`src/rtl/fetch_sequencer.sv`:
```
// fetch_sequencer: byte-serial instruction fetch FSM. Reads the opcode, asks the
// external decoder for the length, reads up to two operand bytes and then holds
// the complete instruction until execute accepts it.
// Optional feature: define V6502_RESET_VECTOR_EN to boot through the FFFC/FFFD
// reset vector; without it the fetch starts directly at 16'h0200.
module fetch_sequencer (
   input  logic        clk,
   input  logic        rst_n,
   output logic [15:0] mem_addr,
   output logic        mem_rd,
   input  logic [7:0]  mem_rdata,
   input  logic        mem_ready,
   output logic [7:0]  opcode,
   input  logic [1:0]  inst_len,
   output logic [15:0] operand,
   output logic [15:0] inst_pc,
   output logic        inst_valid,
   input  logic        exec_ready,
   input  logic        br_taken,
   input  logic [15:0] br_target
);

`ifdef V6502_RESET_VECTOR_EN
   typedef enum logic [2:0] {
      VEC_LO = 3'd0,
      VEC_HI = 3'd1,
      OPC    = 3'd2,
      OP1    = 3'd3,
      OP2    = 3'd4,
      HOLD   = 3'd5
   } state_t;
   localparam state_t      RST_STATE = VEC_LO;
   localparam logic [15:0] RST_PC    = 16'hFFFC;
`else
   typedef enum logic [2:0] {
      OPC    = 3'd2,
      OP1    = 3'd3,
      OP2    = 3'd4,
      HOLD   = 3'd5
   } state_t;
   localparam state_t      RST_STATE = OPC;
   localparam logic [15:0] RST_PC    = 16'h0200;
`endif

   state_t      state;
   state_t      state_nxt;
   logic [15:0] pc;
   logic        rd_req;
   logic        xfer;
`ifdef V6502_RESET_VECTOR_EN
   logic [7:0]  vec_lo;
`endif

   // The address bus always shows the next fetch address; it only moves on a
   // completed transfer or an accepted redirect, so it is stable through waits.
   assign mem_addr = pc;
   // Gate the request with reset so a read is never presented while held in reset.
   assign mem_rd   = rd_req & rst_n;
   assign xfer     = rd_req & mem_ready;

   // State register
   always_ff @(posedge clk) begin
      if (!rst_n) state <= RST_STATE;
      else        state <= state_nxt;
   end

   // Next-state, read request and instruction-valid decode
   always_comb begin
      state_nxt  = state;
      rd_req     = 1'b0;
      inst_valid = 1'b0;
      case (state)
`ifdef V6502_RESET_VECTOR_EN
         VEC_LO: begin
            rd_req = 1'b1;
            if (mem_ready) state_nxt = VEC_HI;
         end
         VEC_HI: begin
            rd_req = 1'b1;
            if (mem_ready) state_nxt = OPC;
         end
`endif
         OPC: begin
            rd_req = 1'b1;
            if (mem_ready) state_nxt = OP1;
         end
         OP1: begin
            // Lengths 0 and 1 are both single-byte instructions: no operand read.
            if (inst_len > 2'd1) begin
               rd_req = 1'b1;
               if (mem_ready) state_nxt = (inst_len == 2'd3) ? OP2 : HOLD;
            end else begin
               state_nxt = HOLD;
            end
         end
         OP2: begin
            rd_req = 1'b1;
            if (mem_ready) state_nxt = HOLD;
         end
         HOLD: begin
            inst_valid = 1'b1;
            if (exec_ready) state_nxt = OPC;
         end
         default: state_nxt = RST_STATE;
      endcase
   end

   // Fetch pointer and instruction fields
   always_ff @(posedge clk) begin
      if (!rst_n) begin
         pc      <= RST_PC;
         opcode  <= 8'hEA;
         operand <= 16'h0000;
         inst_pc <= 16'h0000;
`ifdef V6502_RESET_VECTOR_EN
         vec_lo  <= 8'h00;
`endif
      end else begin
         if (xfer) pc <= pc + 16'd1;
         case (state)
`ifdef V6502_RESET_VECTOR_EN
            VEC_LO: if (xfer) vec_lo <= mem_rdata;
            VEC_HI: if (xfer) pc <= {mem_rdata, vec_lo};
`endif
            OPC: begin
               if (xfer) begin
                  opcode  <= mem_rdata;
                  inst_pc <= pc;
                  operand <= 16'h0000;
               end
            end
            OP1:  if (xfer) operand[7:0] <= mem_rdata;
            OP2:  if (xfer) operand[15:8] <= mem_rdata;
            // Redirect only counts on the accept cycle of a held instruction.
            HOLD: if (exec_ready && br_taken) pc <= br_target;
            default: ;
         endcase
      end
   end

endmodule

```
`config.mk`:
```
export PLATFORM = ihp-sg13g2
export DESIGN_NAME = fetch_sequencer
export DESIGN_NICKNAME = d
export VERILOG_FILES = /design/src/rtl/fetch_sequencer.sv
export SDC_FILE = /design/constraint.sdc
export NUM_CORES = 1
export LEC_CHECK = 0
export BUFFER_PORTS_ARGS = -buffer_cell sg13g2_buf_2
export CELL_PAD_IN_SITES_DETAIL_PLACEMENT = 0
export CELL_PAD_IN_SITES_GLOBAL_PLACEMENT = 1
export CORE_ASPECT_RATIO = 1.1
export CORE_MARGIN = 20
export CORE_UTILIZATION = 45
export DETAILED_ROUTE_END_ITERATION = 10
export PLACE_DENSITY = 0.87
export SLEW_MARGIN = 20
export SYNTH_ARGS = -nofsm -noshare
export SYNTH_HDL_FRONTEND = slang
export SYNTH_SLANG_ARGS = --single-unit
```
`constraint.sdc`:
```
create_clock -name clk -period 2.56 [get_ports clk]
set_input_delay 0 -clock clk [delete_from_list [all_inputs] [get_ports clk]]
set_output_delay 0 -clock clk [all_outputs]
set_load 0.02 [all_outputs]
```
`ihp-sg13g2_excerpts/config.mk`:
```
# Excerpt of ihp-sg13g2/config.mk
# A value set with ?= is a default, which the design's own settings replace.
export DONT_USE_CELLS += \
sg13g2_lgcp_1 \
sg13g2_sighold \
sg13g2_slgcp_1 \
sg13g2_dfrbp_2
export IO_PLACER_V ?= Metal2
export IO_PLACER_H ?= Metal3
export MIN_ROUTING_LAYER    ?= Metal2
export MAX_ROUTING_LAYER    ?= Metal5
```
`ihp-sg13g2_excerpts/tech.lef`:
```
# Excerpt of ihp-sg13g2/lef/sg13g2_tech.lef
LAYER Metal2
  TYPE ROUTING ;
  DIRECTION VERTICAL ;
  PITCH 0.48 ;
  WIDTH 0.20 ;
END Metal2
LAYER Metal3
  TYPE ROUTING ;
  DIRECTION HORIZONTAL ;
  PITCH 0.42 ;
  WIDTH 0.20 ;
END Metal3
LAYER Metal4
  TYPE ROUTING ;
  DIRECTION VERTICAL ;
  PITCH 0.48 ;
  WIDTH 0.20 ;
END Metal4
LAYER Metal5
  TYPE ROUTING ;
  DIRECTION HORIZONTAL ;
  PITCH 0.42 ;
  WIDTH 0.20 ;
END Metal5
# Excerpt of ihp-sg13g2/lef/sg13g2_stdcell.lef
SITE CoreSite
  CLASS CORE ;
  SIZE 0.48 BY 3.78 ;
END CoreSite
```
`ihp-sg13g2_excerpts/setRC.tcl`:
```
# Excerpt of ihp-sg13g2/setRC.tcl
# kohm/um and pF/um, for estimates until the routed wires are extracted.
set_layer_rc -layer Metal2 -resistance 2.53519E-03 -capacitance 1.69121E-04
set_layer_rc -layer Metal3 -resistance 1.54329E-03 -capacitance 1.82832E-04
set_layer_rc -layer Metal4 -resistance 6.31424E-04 -capacitance 1.66454E-04
set_layer_rc -layer Metal5 -resistance 6.84051E-04 -capacitance 8.57431E-05
set_wire_rc -signal -resistance 2.07259E-03 -capacitance 1.73072E-04
set_wire_rc -clock -resistance 2.48603E-03 -capacitance 1.44812E-04
```
`ihp-sg13g2_excerpts/cells.lib`:
```
/* An excerpt, not the whole library; the values are those that the flow read. Cells: for some kinds
   of gate, the type with the most total area after synthesis of the first run. Some cells of the
   worst setup path after synthesis of the first run are included. Delay tables are given for some
   arcs of that path, cut to the rows and columns near its slews and loads. Where several tables fit
   an arc's edges, the slowest sets its delay; tables that set no delay on this path are left out.
   Other cells, attributes and tables are omitted. */
/* ihp-sg13g2/lib/sg13g2_stdcell_typ_1p20V_25C.lib */
library (sg13g2_stdcell_typ_1p20V_25C) {
  delay_model : table_lookup;
  capacitive_load_unit (1,pf);
  leakage_power_unit : "1pW";
  time_unit : "1ns";
  voltage_unit : "1V";
  nom_temperature : 25;
  nom_voltage : 1.2;
  operating_conditions (sg13g2_stdcell_typ_1p20V_25C) {
    process : 1;
    temperature : 25;
    voltage : 1.2;
  }
  lu_table_template (TIMING_DELAY_7x7ds1) {
    variable_1 : input_net_transition;
    variable_2 : total_output_net_capacitance;
  }
  cell (sg13g2_a21oi_1) {
    area : 9.072;
    cell_leakage_power : 114.477;
    pin (Y) {
      direction : "output";
      function : "!((A1*A2)+B1)";
      max_capacitance : 0.3;
      timing () {
        related_pin : "A2";
        timing_sense : negative_unate;
        timing_type : combinational;
        cell_fall (TIMING_DELAY_7x7ds1) {
          index_1 ("0.0186, 0.0966");
          index_2 ("0.001, 0.0234");
          values ( \
            "0.0437264, 0.138243", \
            "0.0725252, 0.175583" \
          );
        }
      }
    }
    pin (A1) {
      direction : "input";
      capacitance : 0.00301392;
      rise_capacitance : 0.00298592;
      fall_capacitance : 0.00304192;
    }
    pin (A2) {
      direction : "input";
      capacitance : 0.00304949;
      rise_capacitance : 0.00309582;
      fall_capacitance : 0.00300316;
    }
    pin (B1) {
      direction : "input";
      capacitance : 0.00287829;
      rise_capacitance : 0.0029488;
      fall_capacitance : 0.00280779;
    }
  }
  cell (sg13g2_buf_4) {
    area : 14.5152;
    pin (X) {
      direction : "output";
      function : "A";
      max_capacitance : 1.2;
      timing () {
        related_pin : "A";
        timing_sense : positive_unate;
        timing_type : combinational;
        cell_fall (TIMING_DELAY_7x7ds1) {
          index_1 ("0.0186, 0.0966");
          index_2 ("0.001, 0.0936");
          values ( \
            "0.0624446, 0.126646", \
            "0.0998451, 0.165055" \
          );
        }
      }
    }
    pin (A) {
      direction : "input";
      capacitance : 0.00370215;
      rise_capacitance : 0.0038592;
      fall_capacitance : 0.00354511;
    }
  }
  cell (sg13g2_dfrbpq_1) {
    area : 48.9888;
    cell_leakage_power : 510.516;
    pin (Q) {
      direction : "output";
      function : "IQ";
      max_capacitance : 0.3;
      timing () {
        related_pin : "CLK";
        timing_sense : non_unate;
        timing_type : rising_edge;
        cell_rise (TIMING_DELAY_7x7ds1) {
          index_1 ("0.0186, 0.0966, 0.174");
          index_2 ("0.039, 0.0648");
          values ( \
            "0.264872, 0.336742", \
            "0.303134, 0.374646", \
            "0.328671, 0.400172" \
          );
        }
      }
    }
    pin (CLK) {
      direction : "input";
      capacitance : 0.00276968;
      rise_capacitance : 0.00296935;
      fall_capacitance : 0.00253673;
    }
    pin (D) {
      direction : "input";
      capacitance : 0.00141962;
      rise_capacitance : 0.00140953;
      fall_capacitance : 0.00142972;
    }
    pin (RESET_B) {
      direction : "input";
      capacitance : 0.00508666;
      rise_capacitance : 0.00509659;
      fall_capacitance : 0.00507838;
    }
    ff (IQ,IQN) {
      clear : "RESET_B'";
      clocked_on : "CLK";
      next_state : "D";
    }
  }
  cell (sg13g2_nand2_1) {
    area : 7.2576;
    cell_leakage_power : 81.2456;
    pin (Y) {
      direction : "output";
      function : "!(A*B)";
      max_capacitance : 0.3;
    }
    pin (A) {
      direction : "input";
      capacitance : 0.00288593;
      rise_capacitance : 0.00292764;
      fall_capacitance : 0.00284422;
    }
    pin (B) {
      direction : "input";
      capacitance : 0.00297812;
      rise_capacitance : 0.00309603;
      fall_capacitance : 0.0028602;
    }
  }
  cell (sg13g2_nand3_1) {
    area : 9.072;
    pin (Y) {
      direction : "output";
      function : "!(A*B*C)";
      max_capacitance : 0.3;
      timing () {
        related_pin : "A";
        timing_sense : negative_unate;
        timing_type : combinational;
        cell_fall (TIMING_DELAY_7x7ds1) {
          index_1 ("0.0966, 0.174, 0.3294");
          index_2 ("0.001, 0.0234");
          values ( \
            "0.0694206, 0.217081", \
            "0.0856332, 0.252329", \
            "0.108146, 0.311207" \
          );
        }
      }
    }
    pin (A) {
      direction : "input";
      capacitance : 0.00287977;
      rise_capacitance : 0.00291574;
      fall_capacitance : 0.0028438;
    }
    pin (B) {
      direction : "input";
      capacitance : 0.00300949;
      rise_capacitance : 0.00311491;
      fall_capacitance : 0.00290407;
    }
    pin (C) {
      direction : "input";
      capacitance : 0.00297917;
      rise_capacitance : 0.00310025;
      fall_capacitance : 0.00285809;
    }
  }
  cell (sg13g2_nor4_1) {
    area : 10.8864;
    pin (Y) {
      direction : "output";
      function : "!(A+B+C+D)";
      max_capacitance : 0.3;
      timing () {
        related_pin : "B";
        timing_sense : negative_unate;
        timing_type : combinational;
        cell_rise (TIMING_DELAY_7x7ds1) {
          index_1 ("0.0186, 0.0966, 0.174");
          index_2 ("0.001, 0.0234, 0.039");
          values ( \
            "0.110973, 0.377816, 0.561058", \
            "0.136035, 0.404107, 0.587948", \
            "0.152795, 0.425111, 0.609337" \
          );
        }
      }
    }
    pin (A) {
      direction : "input";
      capacitance : 0.00298675;
      rise_capacitance : 0.0029524;
      fall_capacitance : 0.00302109;
    }
    pin (B) {
      direction : "input";
      capacitance : 0.003003;
      rise_capacitance : 0.00299387;
      fall_capacitance : 0.00301212;
    }
    pin (C) {
      direction : "input";
      capacitance : 0.00297233;
      rise_capacitance : 0.00298617;
      fall_capacitance : 0.00295848;
    }
    pin (D) {
      direction : "input";
      capacitance : 0.00283259;
      rise_capacitance : 0.00292446;
      fall_capacitance : 0.00274073;
    }
  }
  cell (sg13g2_o21ai_1) {
    area : 9.072;
    cell_leakage_power : 126.64;
    pin (Y) {
      direction : "output";
      function : "!((A1+A2)*B1)";
      max_capacitance : 0.3;
    }
    pin (A1) {
      direction : "input";
      capacitance : 0.00337155;
      rise_capacitance : 0.00346418;
      fall_capacitance : 0.00327892;
    }
    pin (A2) {
      direction : "input";
      capacitance : 0.0033406;
      rise_capacitance : 0.00352754;
      fall_capacitance : 0.00315366;
    }
    pin (B1) {
      direction : "input";
      capacitance : 0.00320963;
      rise_capacitance : 0.00329962;
      fall_capacitance : 0.00311964;
    }
  }
  cell (sg13g2_xnor2_1) {
    area : 14.5152;
    pin (Y) {
      direction : "output";
      function : "!(A^B)";
      max_capacitance : 0.3;
      timing () {
        related_pin : "B";
        timing_sense : positive_unate;
        timing_type : combinational;
        when : "A";
        cell_rise (TIMING_DELAY_7x7ds1) {
          index_1 ("0.0186, 0.0966, 0.174");
          index_2 ("0.001, 0.0234, 0.039");
          values ( \
            "0.0680719, 0.134896, 0.177704", \
            "0.100331, 0.168662, 0.211868", \
            "0.121679, 0.190904, 0.234317" \
          );
        }
      }
    }
    pin (A) {
      direction : "input";
      capacitance : 0.00562179;
      rise_capacitance : 0.00565498;
      fall_capacitance : 0.0055886;
    }
    pin (B) {
      direction : "input";
      capacitance : 0.00508831;
      rise_capacitance : 0.00510961;
      fall_capacitance : 0.00506701;
    }
  }
}
```
* After elaboration in Yosys (flattened, before gate mapping)
Index checks and enable logic that the tools add are counted.
W data, S select, Z words.
** Cells by class
- Equality and inequality tests :: 12
- Mux-type cells :: 17
- Div/mod/pow operators :: 0
- Reduce and logical (&&, ||, !) cells :: 8
- Shift-type cells :: 0
- Multiply operators :: 0
- Add/sub/neg operators :: 1
- Bitwise operators :: 2
- $lt $le $gt $ge :: 1
** Operators with widths (count)
- $mux W16 :: 4
- $pmux W8 S2 :: 2
- $add A16 B1 Y16 const B :: 1
- $mux W3 :: 5
- $ne A2 B2 Y1 const B :: 6
- $pmux W3 S4 :: 1
- $mux W8 :: 1
- $eq A3 B2 Y1 const B :: 2
- $eq A3 B3 Y1 const B :: 2
- $reduce_and A3 Y1 :: 2
- $reduce_and A4 Y1 :: 1
- $reduce_bool A2 Y1 :: 2
- $mux W1 :: 3
- $ne A3 B3 Y1 const B :: 1
- $and A1 B1 Y1 :: 2
- $eq A2 B2 Y1 const B :: 1
- $gt A2 B1 Y1 const B :: 1
- $pmux W1 S2 :: 1
- $reduce_and A2 Y1 :: 1
- $reduce_or A2 Y1 :: 1
- $logic_and A1 B1 Y1 :: 1
** Word-level totals
- Register bits :: 59
- Input bits :: 31
- ROM bits :: 0
- Logic and storage cells :: 47
- Bits in latches :: 0
- Memories kept :: 0
- Bits in writable memories :: 0

* Longest topological paths before layout
Gate-level depths: netlist of the first run.
- Word-level depth :: 7
- Mapped depth :: 7

* Least setup slack after synthesis of the first run
No wires, ideal clock.
- Kind :: reg-to-reg
- Start point :: register pc[0] (netlist: mem_addr[0])
- End point :: register pc[10] (netlist: mem_addr[10])
- Cell stages (with the launch flop) :: 7
- Setup slack :: 1.401 ns
- Arrival :: 1.035 ns
- Library setup time :: 0.124 ns
- Cell sequence :: dfrbpq_1 -> nand3_1 -> or2_1 -> buf_4 -> nor4_1 -> xnor2_1 -> a21oi_1
** On the way
- Cells in the longest elaborated chain, start to end :: 4
** Ends and longest elaborated chain
- start, declared :: line 47 : logic [15:0] pc;
- start signal, assigned :: line 119 : if (xfer) pc <= pc + 16'd1;
- start signal, assigned :: line 135 : HOLD: if (exec_ready && br_taken) pc <= br_target;
- $add A16 B1 Y16 * :: line 119
- $mux W16 * :: line 119
- $mux W16 :: line 135
- $mux W16 * :: line 120 : case (state)
Every way passes the cells marked *; elsewhere a longest branch is shown, timed or not.
A chain may end at the register's enable or synchronous reset.

* Worst setup path after layout of the first run
- Start point :: register state[2]
- End point :: register pc[7] (netlist: mem_addr[7])
** On the way
- Cells in the longest elaborated chain, start to end :: 7
- Elaborated cells between the ends (all ways) :: 10
** Ends and longest elaborated chain
- start, declared :: line 45 : state_t state;
- start signal, assigned :: line 64 : else state <= state_nxt;
- $eq A3 B3 Y1 or $eq A3 B2 Y1 (tied branches) :: line 72 : case (state)
- $reduce_or A2 Y1 (no source line)
- $pmux W1 S2 :: line 72
- $and A1 B1 Y1 :: line 59 : assign xfer = rd_req & mem_ready;
- $mux W16 :: line 119
- $mux W16 :: line 135
- $mux W16 * :: line 120
Marked as above.

* The excerpt's cells in the synthesized netlist of the first run
** Cells by type
- dfrbpq_1 :: count 59, area of all instances 2890.3 µm²
- a21oi_1 :: count 40, area of all instances 362.9 µm²
- o21ai_1 :: count 35, area of all instances 317.5 µm²
- nand2_1 :: count 42, area of all instances 304.8 µm²
- nand3_1 :: count 28, area of all instances 254.0 µm²
- xnor2_1 :: count 9, area of all instances 130.6 µm²
- buf_4 :: count 4, area of all instances 58.1 µm²
- nor4_1 :: count 4, area of all instances 43.5 µm²
- other types (21) :: count 105, area of all instances 1044.7 µm²
- all cells :: count 326, area of all instances 5406.5 µm²

* Slew, load and delay along the worst setup path after synthesis of the first run
No wires, ideal clock.
** Start of the path
- Kind :: reg-to-reg
- Launch clock arrival :: 0.0000 ns
** Arcs
- dfrbpq_1 :: pins CLK to Q, edges rise to rise, slew at the input 0.0000 ns, fanout 7, load capacitance 0.0399 pF, arc delay 0.2583 ns, arrival at the output 0.2583 ns
- nand3_1 :: pins A to Y, edges rise to fall, slew at the input 0.1693 ns, fanout 4, load capacitance 0.0136 pF, arc delay 0.1778 ns, arrival at the output 0.4362 ns
- or2_1 :: pins A to X, edges fall to fall, slew at the input 0.1531 ns, fanout 1, load capacitance 0.0036 pF, arc delay 0.1446 ns, arrival at the output 0.5808 ns
- buf_4 :: pins A to X, edges fall to fall, slew at the input 0.0318 ns, fanout 9, load capacitance 0.0376 pF, arc delay 0.0942 ns, arrival at the output 0.6750 ns
- nor4_1 :: pins B to Y, edges fall to rise, slew at the input 0.0433 ns, fanout 1, load capacitance 0.0051 pF, arc delay 0.1679 ns, arrival at the output 0.8430 ns
- xnor2_1 :: pins B to Y, edges rise to rise, slew at the input 0.1602 ns, fanout 1, load capacitance 0.0031 pF, arc delay 0.1243 ns, arrival at the output 0.9673 ns
- a21oi_1 :: pins A2 to Y, edges rise to fall, slew at the input 0.0795 ns, fanout 1, load capacitance 0.0014 pF, arc delay 0.0682 ns, arrival at the output 1.0354 ns
** At the end point
- Arrival :: 1.0354 ns
- Data required time :: 2.4364 ns
- Setup slack :: 1.4009 ns

==> flow_summary.ini, run 1 <==
[clock_tree]
htree_num_levels = 4
clk_pin_slew_ns = 0.03
cts-root-buf = buf_4
cts.path.max_buffers = 2
clock_latency_ns = 0.33
cts_sinks = 59
cts-resized-gates = 0
cts_tree = built
numCtsBuffers = 17

[synth]
synth.largest_area_cell = dfrbpq_1
ys.flop_type = dfrbpq_1
syn_area_per_cell_sq_um = 16.59
synth_cell_types = 29
netlist_instances = 326
synth-seq-area-share_pct = 53.46
yosysMostFrequentCell = dfrbpq_1
synth_top_area_share_pct = 53.46
yosysWarnings = 1
synth_commonest_cells = dfrbpq_1, nand2_1, a21oi_1, o21ai_1, nand3_1
ys_top_cells_by_area = dfrbpq_1, a21oi_1, o21ai_1, nand2_1, nand3_1
syn_area_sq_um = 5407
ys_ff_latch = 59

[run]
max-cap-violations = 0

[worst_setup_path]
crit_path_frequent_cell = buf_1
crit_fanout = 8
max_stage_delay_ns = 0.38
worstPathCellList = nor2b_2, nand4_1, buf_1, buf_1, o21ai_1, dlygate4sd3_1, a21oi_1
crit_family = buffers and inverters
cp_num_buf_inv = 3
crit_arrival_ns = 1.94
required_ns = 2.76
cp-start-kind = register
path_class = reg -> reg
end_kind = register
cpMaxStageDelayCell = dlygate4sd3_1
r2r_slack_ns = 0.82

[timing]
fin_worst_skew_ns = 0.005616
tns_ns = 0
worst_hold_slack_ns = 0.02014
min_period_ns = 1.740
worstMarginPinSlew_ns = 0.3470
period_share_pct = 67.98
final-hold-violation-count = 0
grt_setup_unrepaired = no
max_freq_ghz = 0.5746
final_max_slew_viol_count = 0
final-setup-viol-count = 0
max_slew_margin_pct = 86.16
drv_fanout = 1

[floorplan]
rows = 29
die_height_microns = 155.0
die_w_microns = 144.5
die_area_sq_um = 22390
io_pins = 89
initial_core_util_pct = 47.35
core_area_sq_um = 11420
n_tap_cell = 0

[placed_design]
hpwl_microns = 9639
io_buffer_count = 88
gp_congestion = 0.5515

[global_route]
grt_pass1_vias = 3050
grt_pass1_wl_microns = 19780
grt_usage_pct = 7.884
antenna_found_initial = 0
grt-ovfl-total = 0
grt_max_degree = 17

[layout]
layout.nets = 557
diodes = 0
drive_above_1_share_pct = 21.74
nFillCells = 586
areaGrowthSynthToFinish_pct = 39.46

[drt]
drt_iter0_drc = 145
route.detailed.drc = 0
antenna_left = 0
wl_per_cell_microns = 23.83
num_vias = 2838
drtPass1Iterations = 4
viasPerCell = 5.365
wirelength_microns = 12600

[power]
p_per_area_nw_per_um2 = 302.9
ir_worst_vdd_mv = 4.213
p_leak_nw = 288.2

[outcome]
violations = max-fanout violations
status = finished with violations

[min_path]
hold_path_class = in -> reg
==> cell usage in the layout, fill, tap and decap left out <==
master,Yosys,final
and3_1,1,1
tiehi,1,59
buf_8,1,16
nor4_1,4,4
dlygate4sd3_1,0,32
nor4_2,5,5
nor3_1,6,6
buf_2,2,88
nand2b_1,5,5
buf_4,4,1
a21oi_1,40,40
nor2_1,17,17
xnor2_1,9,9
nand2_1,42,42
and2_1,6,6
nand3b_1,6,6
inv_1,8,13
dfrbpq_1,59,59
and4_1,1,1
mux2_1,2,2
nor2_2,2,2
buf_1,17,27
nor3_2,1,1
a221oi_1,1,1
or2_1,2,2
a22oi_1,11,11
nand3_1,28,28
nand4_1,8,8
o21ai_1,35,35
nor2b_2,2,2
==> final timing paths <==
path,to,cells past startpoint,from
worst min register to register,operand[7],2,operand[7]
worst max-delay path,mem_addr[7],7,state[2]
worst max register to register,mem_addr[7],7,state[2]
worst min-delay path,state[0],5,mem_ready
==> kinds of logic (layout without fill, tap and decap cells) <==
family,Yosys count,count (layout),synth area share (%)
simple gates,136,136,23.32
compound gates,87,87,15.06
flops,59,59,53.46
buf+inv,32,177,4.933
xor+xnor,9,9,2.416
mux,2,2,0.6712
other cells,1,59,0.1342
==> power by group <==
part	switching, W	internal (W)
registers	0.0000170	0.00128
logic	0.000147	0.0000956
clock network	0.000269	0.000475
==> registers in the layout, summed over array words and instances (netlist names) <==
name and count:
inst_pc 16, mem_addr 16, operand 16, opcode 8, state 3
==> metal layers <==
layer	vias to the layer above	wire length [microns]	part of all wire, %	global-route usage (%)
Metal4	0	124	0.98	0
Metal2	1281	7073	56	20.61
Metal5	-	0	0	0
Metal1	1537	-	-	-
Metal3	20	5406	43	12.07
==> final cells by class <==
| cell class | instances | area [sq um] | area share [%] |
|---|---|---|---|
| clock buffers | 17 | 391.9 | 5.197 |
| clock inverters | 5 | 27.22 | 0.3609 |
| flip-flops and latches | 59 | 2890 | 38.33 |
| tie cells | 59 | 428.2 | 5.679 |
| repair buffers | 147 | 1517 | 20.12 |
| multi-input cells | 234 | 2243 | 29.74 |
| inverters | 8 | 43.55 | 0.5775 |
==> worst register-to-register path: cells and delay by family (launching register included) <==
family,cells,stage delay (ns)
buffers and inverters,3,0.74
AO/OA/AOI/OAI,2,0.12
AND/OR/NAND/NOR,2,0.54
flip-flops,1,0.21
==> per-stage QoR <==
step / total power [W] / util, % / cells / setup slack [ns] / instance area (sq um)
6_report: 0.002284 / 66.04 / 529 / 0.8196 / 7541
5_1_grt: 0.002360 / 66.04 / 529 / 0.6635 / 7541
4_1_cts: 0.002294 / 66.04 / 529 / 0.8326 / 7541
3_5_place_dp: 0.001517 / 57.79 / 475 / 1.069 / 6599
3_3_place_gp: 0.001512 / 57.79 / 475 / 1.186 / 6599
2_1_floorplan: 0.001443 / - / 384 / 1.401 / 5828
==> repair_timing <==
| action | CTS | global route |
|---|---|---|
| endpoints found under the hold margin | 42 | 0 |
| hold buffers | 32 | 0 |
| setup buffers | 0 | 0 |
(Power assumes the default switching activity.)
==> run 2, diff against run 1 <==
--- a/config.mk
+++ b/config.mk
@@ -5,14 +5,15 @@
 export SDC_FILE = /design/constraint.sdc
 export NUM_CORES = 1
 export LEC_CHECK = 0
+export ABC_AREA = 1
 export BUFFER_PORTS_ARGS = -buffer_cell sg13g2_buf_2
 export CELL_PAD_IN_SITES_DETAIL_PLACEMENT = 0
 export CELL_PAD_IN_SITES_GLOBAL_PLACEMENT = 1
 export CORE_ASPECT_RATIO = 1.1
 export CORE_MARGIN = 20
-export CORE_UTILIZATION = 45
+export CORE_UTILIZATION = 40
 export DETAILED_ROUTE_END_ITERATION = 10
-export PLACE_DENSITY = 0.87
+export PLACE_DENSITY = 0.81
 export SLEW_MARGIN = 20
 export SYNTH_ARGS = -nofsm -noshare
 export SYNTH_HDL_FRONTEND = slang
==> constraint.sdc (replaced) <==
create_clock -name clk -period 1.77 [get_ports clk]
set_input_delay 0 -clock clk [delete_from_list [all_inputs] [get_ports clk]]
set_output_delay 0 -clock clk [all_outputs]
set_load 0.02 [all_outputs]
==> run 2 against run 1 <==
The flow still finishes with violations (max-fanout violations). Critical path type unchanged. Synthesized cell count decreased by 10%. Wire length decreased by 11%. Critical endpoint is now mem_addr[15]. Via count decreased by 9.5%. Non-clock buffer count increased by 6. Highest routed layer unchanged. First-iteration DRC count increased by 2.8%. Cell count decreased by 1.3%. Flip-flop and latch count unchanged.
==> flow_summary.ini, run 2 <==
[outcome]
status = finished with violations
violations = max-fanout violations

[drt]
wl_per_cell_microns = 21.45
viasPerCell = 4.921
route.metal3.wl_microns = 4750
wirelength_microns = 11200
route.detailed.drc = 0
num_vias = 2569
antenna_left = 0
drt_iter0_drc = 149
metal4_length_microns = 147
drtPass1Iterations = 4
wl_metal2_microns = 6299

[timing]
period_share_pct = 99.70
min_period_ns = 1.765
final_max_slew_viol_count = 0
max_freq_ghz = 0.5666
fin_worst_skew_ns = 0.003829
setup_ws_ns = 0.005224
max_slew_margin_pct = 87.22
drv_fanout = 1
worstMarginPinSlew_ns = 0.3203
final-setup-viol-count = 0
grt_setup_unrepaired = yes
final-hold-violation-count = 0

[floorplan]
die_w_microns = 145.2
io_pins = 89
die_height_microns = 155.7
die_area_sq_um = 22610
core_area_sq_um = 11470
n_tap_cell = 0
rows = 29
initial_core_util_pct = 42.44

[clock_tree]
cts_tree = built
cts-root-buf = buf_4
cts.path.max_buffers = 2
htree_num_levels = 4
clk_pin_slew_ns = 0.03
clock_latency_ns = 0.33
numCtsBuffers = 17
cts_sinks = 59

[synth]
synth-seq-area-share_pct = 59.38
ys.flop_type = dfrbpq_1
ys_top_cells_by_area = dfrbpq_1, a21oi_1, o21ai_1, inv_1, nand2_1
synth.largest_area_cell = dfrbpq_1
ys_ff_latch = 59
syn_area_sq_um = 4868
netlist_instances = 292
synth_top_area_share_pct = 59.38
yosysWarnings = 1
yosysMostFrequentCell = dfrbpq_1
synth_commonest_cells = dfrbpq_1, a21oi_1, o21ai_1, inv_1, nand2_1
synth_cell_types = 19
syn_area_per_cell_sq_um = 16.67

[worst_setup_path]
worstPathCellList = inv_4, nor2_2, nand2_2, nand2_2, nand4_1, nor3_2, nand4_1, nor3_2, nand3_1, nor3_2, nand3_1, nand2_1, nand2_1, nor2b_1, nor2b_1
cp-start-kind = register
end_kind = register
required_ns = 1.99
max_stage_delay_ns = 0.19
crit_arrival_ns = 1.98
crit_path_frequent_cell = nor3_2
crit_fanout = 4
path_class = reg -> reg
cpMaxStageDelayCell = dfrbpq_2

[global_route]
grt-ovfl-total = 0
grt_pass1_vias = 2611
antenna_found_initial = 0
grt_usage_pct = 6.963
grt_max_degree = 17
grt_pass1_wl_microns = 17190

[layout]
diodes = 0
stdcell_count = 522
final_common_cell = buf_2
areaGrowthSynthToFinish_pct = 48.64
drive_above_1_share_pct = 22.61
layout.nets = 540
final_cell_mix = buf_2, tiehi, dfrbpq_1, a21oi_1

[placed_design]
hpwl_microns = 8499
place_inst = 453
dpl_worst_slack_ns = 0.03599
io_buffer_count = 88
gp_congestion = 0.5508

[power]
ir_worst_vdd_mv = 7.520
p_leak_nw = 306.9
p_per_area_nw_per_um2 = 586.6

[run]
max-cap-violations = 0

[min_path]
hold_path_class = in -> reg
## run 2: changes by cell type in the layout (fill, tap and decap cells not counted), moves of 9 or more
cell | before | now
o21ai_1 | 35 | 44
inv_1 | 13 | 42
buf_1 | 27 | 44
a21oi_1 | 40 | 53
nand3_1 | 28 | 13
nand2_1 | 42 | 20
## run 2: metrics by stage
stage	hold slack [ns]	util [%]	cell area, sq um	power (W)	TNS, ns
4_1_cts	0.03061	62.54	7174	0.004242	0
6_report	0.06804	63.08	7236	0.004245	0
3_3_place_gp	0.1805	54.07	6202	0.003002	0
5_1_grt	0.08507	63.08	7236	0.004448	-0.6903
3_5_place_dp	0.1842	54.07	6202	0.003018	0
2_1_floorplan	0.1140	-	5293	0.002679	-0.1354
## run 2: final timing paths
path / start / endpoint / slack, ns / cells after the start
setup / recovery: state[1] / mem_addr[15] / 0.005 / 15
hold reg to reg: inst_pc[9] / inst_pc[9] / 0.29 / 2
setup reg to reg: state[1] / mem_addr[15] / 0.005 / 15
hold / removal: mem_ready / operand[4] / 0.07 / 5
## run 2: timing repair
| item | in CTS | in global routing |
|---|---|---|
| hold buffers | 29 | 0 |
| hold endpoints to repair | 43 | 0 |
| resized for setup | 0 | 4 |
| setup endpoints to repair | 1 | 6 |
| pin swaps | 1 | 9 |
| setup buffers | 1 | 7 |
## run 2: kinds of logic after synthesis
family                    count (synthesis)  share of synthesized area (%)
AOI/OAI and AO/OA                       106                          20.08
and+or+nand+nor                          66                          11.59
DFF                                      59                          59.38
buffers and inverters                    52                          6.411
xor gates and xnor gates                  8                          2.386
other                                     1                         0.1491
## run 2: cell type report
cell class,count,area [sq um]
clock buffers,27,464.5
clock inverters,5,27.22
fillers,619,4235
inverters,39,219.5
multi-input cells,180,1666
flip-flops and latches,59,2894
tie cells,59,428.2
repair buffers,153,1537
## run 2: layer usage
layer	global-route usage (%)	part of all wire, %	vias up
Metal5	0	0	-
Metal4	0	1.3	0
Metal3	10.57	42	38
Metal2	18.29	56	1108
Metal1	-	-	1423
## run 2: report_power, final
group / switching [W] / internal (W)
Sequential: 0.0000906 / 0.00212
Clock: 0.000406 / 0.000751
Combinational: 0.000537 / 0.000341
Total: 0.00103 / 0.00321
## run 2: critical path: cells and delay by family (launching register included)
kind,cells,cell delay [ns]
simple gates,14,1.43
buf+inv,1,0.03
flops,1,0.19
==> run 3, diff against run 2 <==
--- a/config.mk
+++ b/config.mk
@@ -13,7 +13,8 @@
 export CORE_MARGIN = 20
 export CORE_UTILIZATION = 40
 export DETAILED_ROUTE_END_ITERATION = 10
-export PLACE_DENSITY = 0.81
+export PLACE_DENSITY_LB_ADDON = 0.1
+export SETUP_SLACK_MARGIN = 0.1
 export SLEW_MARGIN = 20
 export SYNTH_ARGS = -nofsm -noshare
 export SYNTH_HDL_FRONTEND = slang
==> run 3 against run 2 <==
The flow still finishes with violations (max-fanout violations). First-iteration DRC count decreased by 12%. Sequential power about the same. Clock power about the same. Cell count increased by 8.0%. Die area unchanged. Critical path depth increased by 2. Combinational power increased by 28%. Wire length increased by 11%. Fmax increased by 3.1%. Flip-flop and latch count unchanged. Clock skew increased by 0.0020 ns. Critical path type is now reg -> out.
==> flow_summary.ini, run 3 (synthesis gave the netlist of run 2 again) <==
[drt]
wl_per_cell_microns = 21.95
viasPerCell = 4.878
wirelength_microns = 12380
drt_iter0_drc = 131
num_vias = 2751
drtPass1Iterations = 4
antenna_left = 0
route.detailed.drc = 0

[layout]
seqCellArea_sq_um = 2896
nFillCells = 575
diodes = 0
multi_input_area_sq_um = 1706
layout.nets = 582
fin_util_pct = 68.35
areaGrowthSynthToFinish_pct = 61.05
final_common_cell = buf_2
final_cell_mix = buf_2, buf_1, tiehi, dfrbpq_1, a21oi_1
drive_above_1_share_pct = 25.89
final_cell_area_sq_um = 7840

[global_route]
antenna_found_initial = 0
grt_pass1_wl_microns = 18470
grt_max_degree = 17
grt_pass1_vias = 2832
grt-ovfl-total = 0
grt_usage_pct = 7.550

[worst_setup_path]
cp-start-kind = register
end_kind = output port
r2r_slack_ns = 0.07
r2r_end = mem_addr[15]
crit_arrival_ns = 1.71
required_ns = 1.77
crit_fanout = 3
cp-endpoint = mem_rd
path_class = reg -> out
crit_start = state[1]
reg2reg_depth = 14
r2r_start = state[1]

[timing]
fin_worst_skew_ns = 0.005793
period_share_pct = 96.66
drv_fanout = 1
final-hold-violation-count = 0
final-setup-viol-count = 0
min_period_ns = 1.711
max_slew_margin_pct = 91.04
grt_setup_unrepaired = yes
setup_ws_ns = 0.05906
worstMarginPinSlew_ns = 0.2247
max_freq_ghz = 0.5845
tns_ns = 0
final_max_slew_viol_count = 0

[run]
max-cap-violations = 0

[placed_design]
io_buffer_count = 88
gp_congestion = 0.5376
dpl_worst_slack_ns = 0.001153
hpwl_microns = 8401
place_area_sq_um = 6200

[clock_tree]
htree_num_levels = 4
clk_pin_slew_ns = 0.03
cts_sinks = 59
clock_latency_ns = 0.33
cts_tree = built
cts.path.max_buffers = 2
numCtsBuffers = 17
cts-root-buf = buf_4

[floorplan]
n_tap_cell = 0
die_w_microns = 145.2
initial_core_util_pct = 42.44
rows = 29
io_pins = 89
core_area_sq_um = 11470
die_height_microns = 155.7
die_area_sq_um = 22610

[outcome]
status = finished with violations
violations = max-fanout violations

[power]
p_per_area_nw_per_um2 = 572.4
p_leak_nw = 283.5
ir_worst_vdd_mv = 7.553
power_w = 0.004488

[min_path]
hold_path_class = in -> reg
run 3: cell count changes in the layout (fill, tap and decap cells not counted), sizes merged:
cell / before / now
buf: 151 / 191
dlygate4sd3: 29 / 31
run 3: repair_timing:
action,in CTS,in global routing
setup endpoints to repair,2,27
setup buffers,41,7
pin swaps,7,16
hold buffers,29,2
cloned,0,0
endpoints found under the hold margin,41,1
resized for setup,2,44
run 3: metrics by stage:
| step | instances | hold slack (ns) |
|---|---|---|
| floorplan | 350 | 0.1140 |
| CTS | 555 | 0.01001 |
| global placement | 453 | 0.1899 |
| detailed placement | 453 | 0.1989 |
| finish | 564 | 0.07377 |
| global route | 564 | 0.05143 |
run 3: critical path, stage by stage, from the launching register on:
cell,delay [ns]
dfrbpq_2,0.19
inv_4,0.03
nor2_2,0.07
nand2_2,0.09
buf_1,0.08
buf_1,0.07
buf_1,0.06
buf_1,0.06
buf_1,0.06
buf_1,0.07
buf_1,0.06
buf_1,0.06
buf_1,0.07
buf_1,0.07
buf_1,0.07
buf_2,0.08
a21oi_2,0.09
buf_8,0.10
run 3: layer usage:
layer / global-route usage (%) / vias to the layer above / routed length [microns]
Metal5: 0 / - / 0
Metal1: - / 1506 / -
Metal4: 0.2708 / 0 / 474
Metal3: 11.34 / 58 / 5104
Metal2: 19.73 / 1187 / 6802
run 3: worst min path at each step:
stage	start	endpoint	slack, ns	cells past startpoint
floorplan	mem_rdata[0]	operand[0]	0.11	2
detailed placement	rst_n	mem_addr[2]	0.20	3
global placement	rst_n	mem_addr[2]	0.19	3
CTS	br_taken	mem_addr[4]	0.01	5
finish	exec_ready	state[0]	0.07	4
global route	exec_ready	state[0]	0.05	4
run 3: cell type report:
| class | count | area share (%) |
|---|---|---|
| Clock inverter | 5 | 0.3471 |
| Clock buffer | 27 | 5.925 |
| Tie cell | 59 | 5.462 |
| Multi-Input combinational cell | 180 | 21.75 |
| Sequential cell | 59 | 36.94 |
| Timing Repair Buffer | 195 | 26.68 |
| Inverter | 39 | 2.893 |
run 3: where the power goes:
group	switching, W	internal, W	total [W]
clock	0.000408	0.000751	0.00116
combinational	0.000631	0.000493	0.00112
sequential	0.0000860	0.00212	0.00221
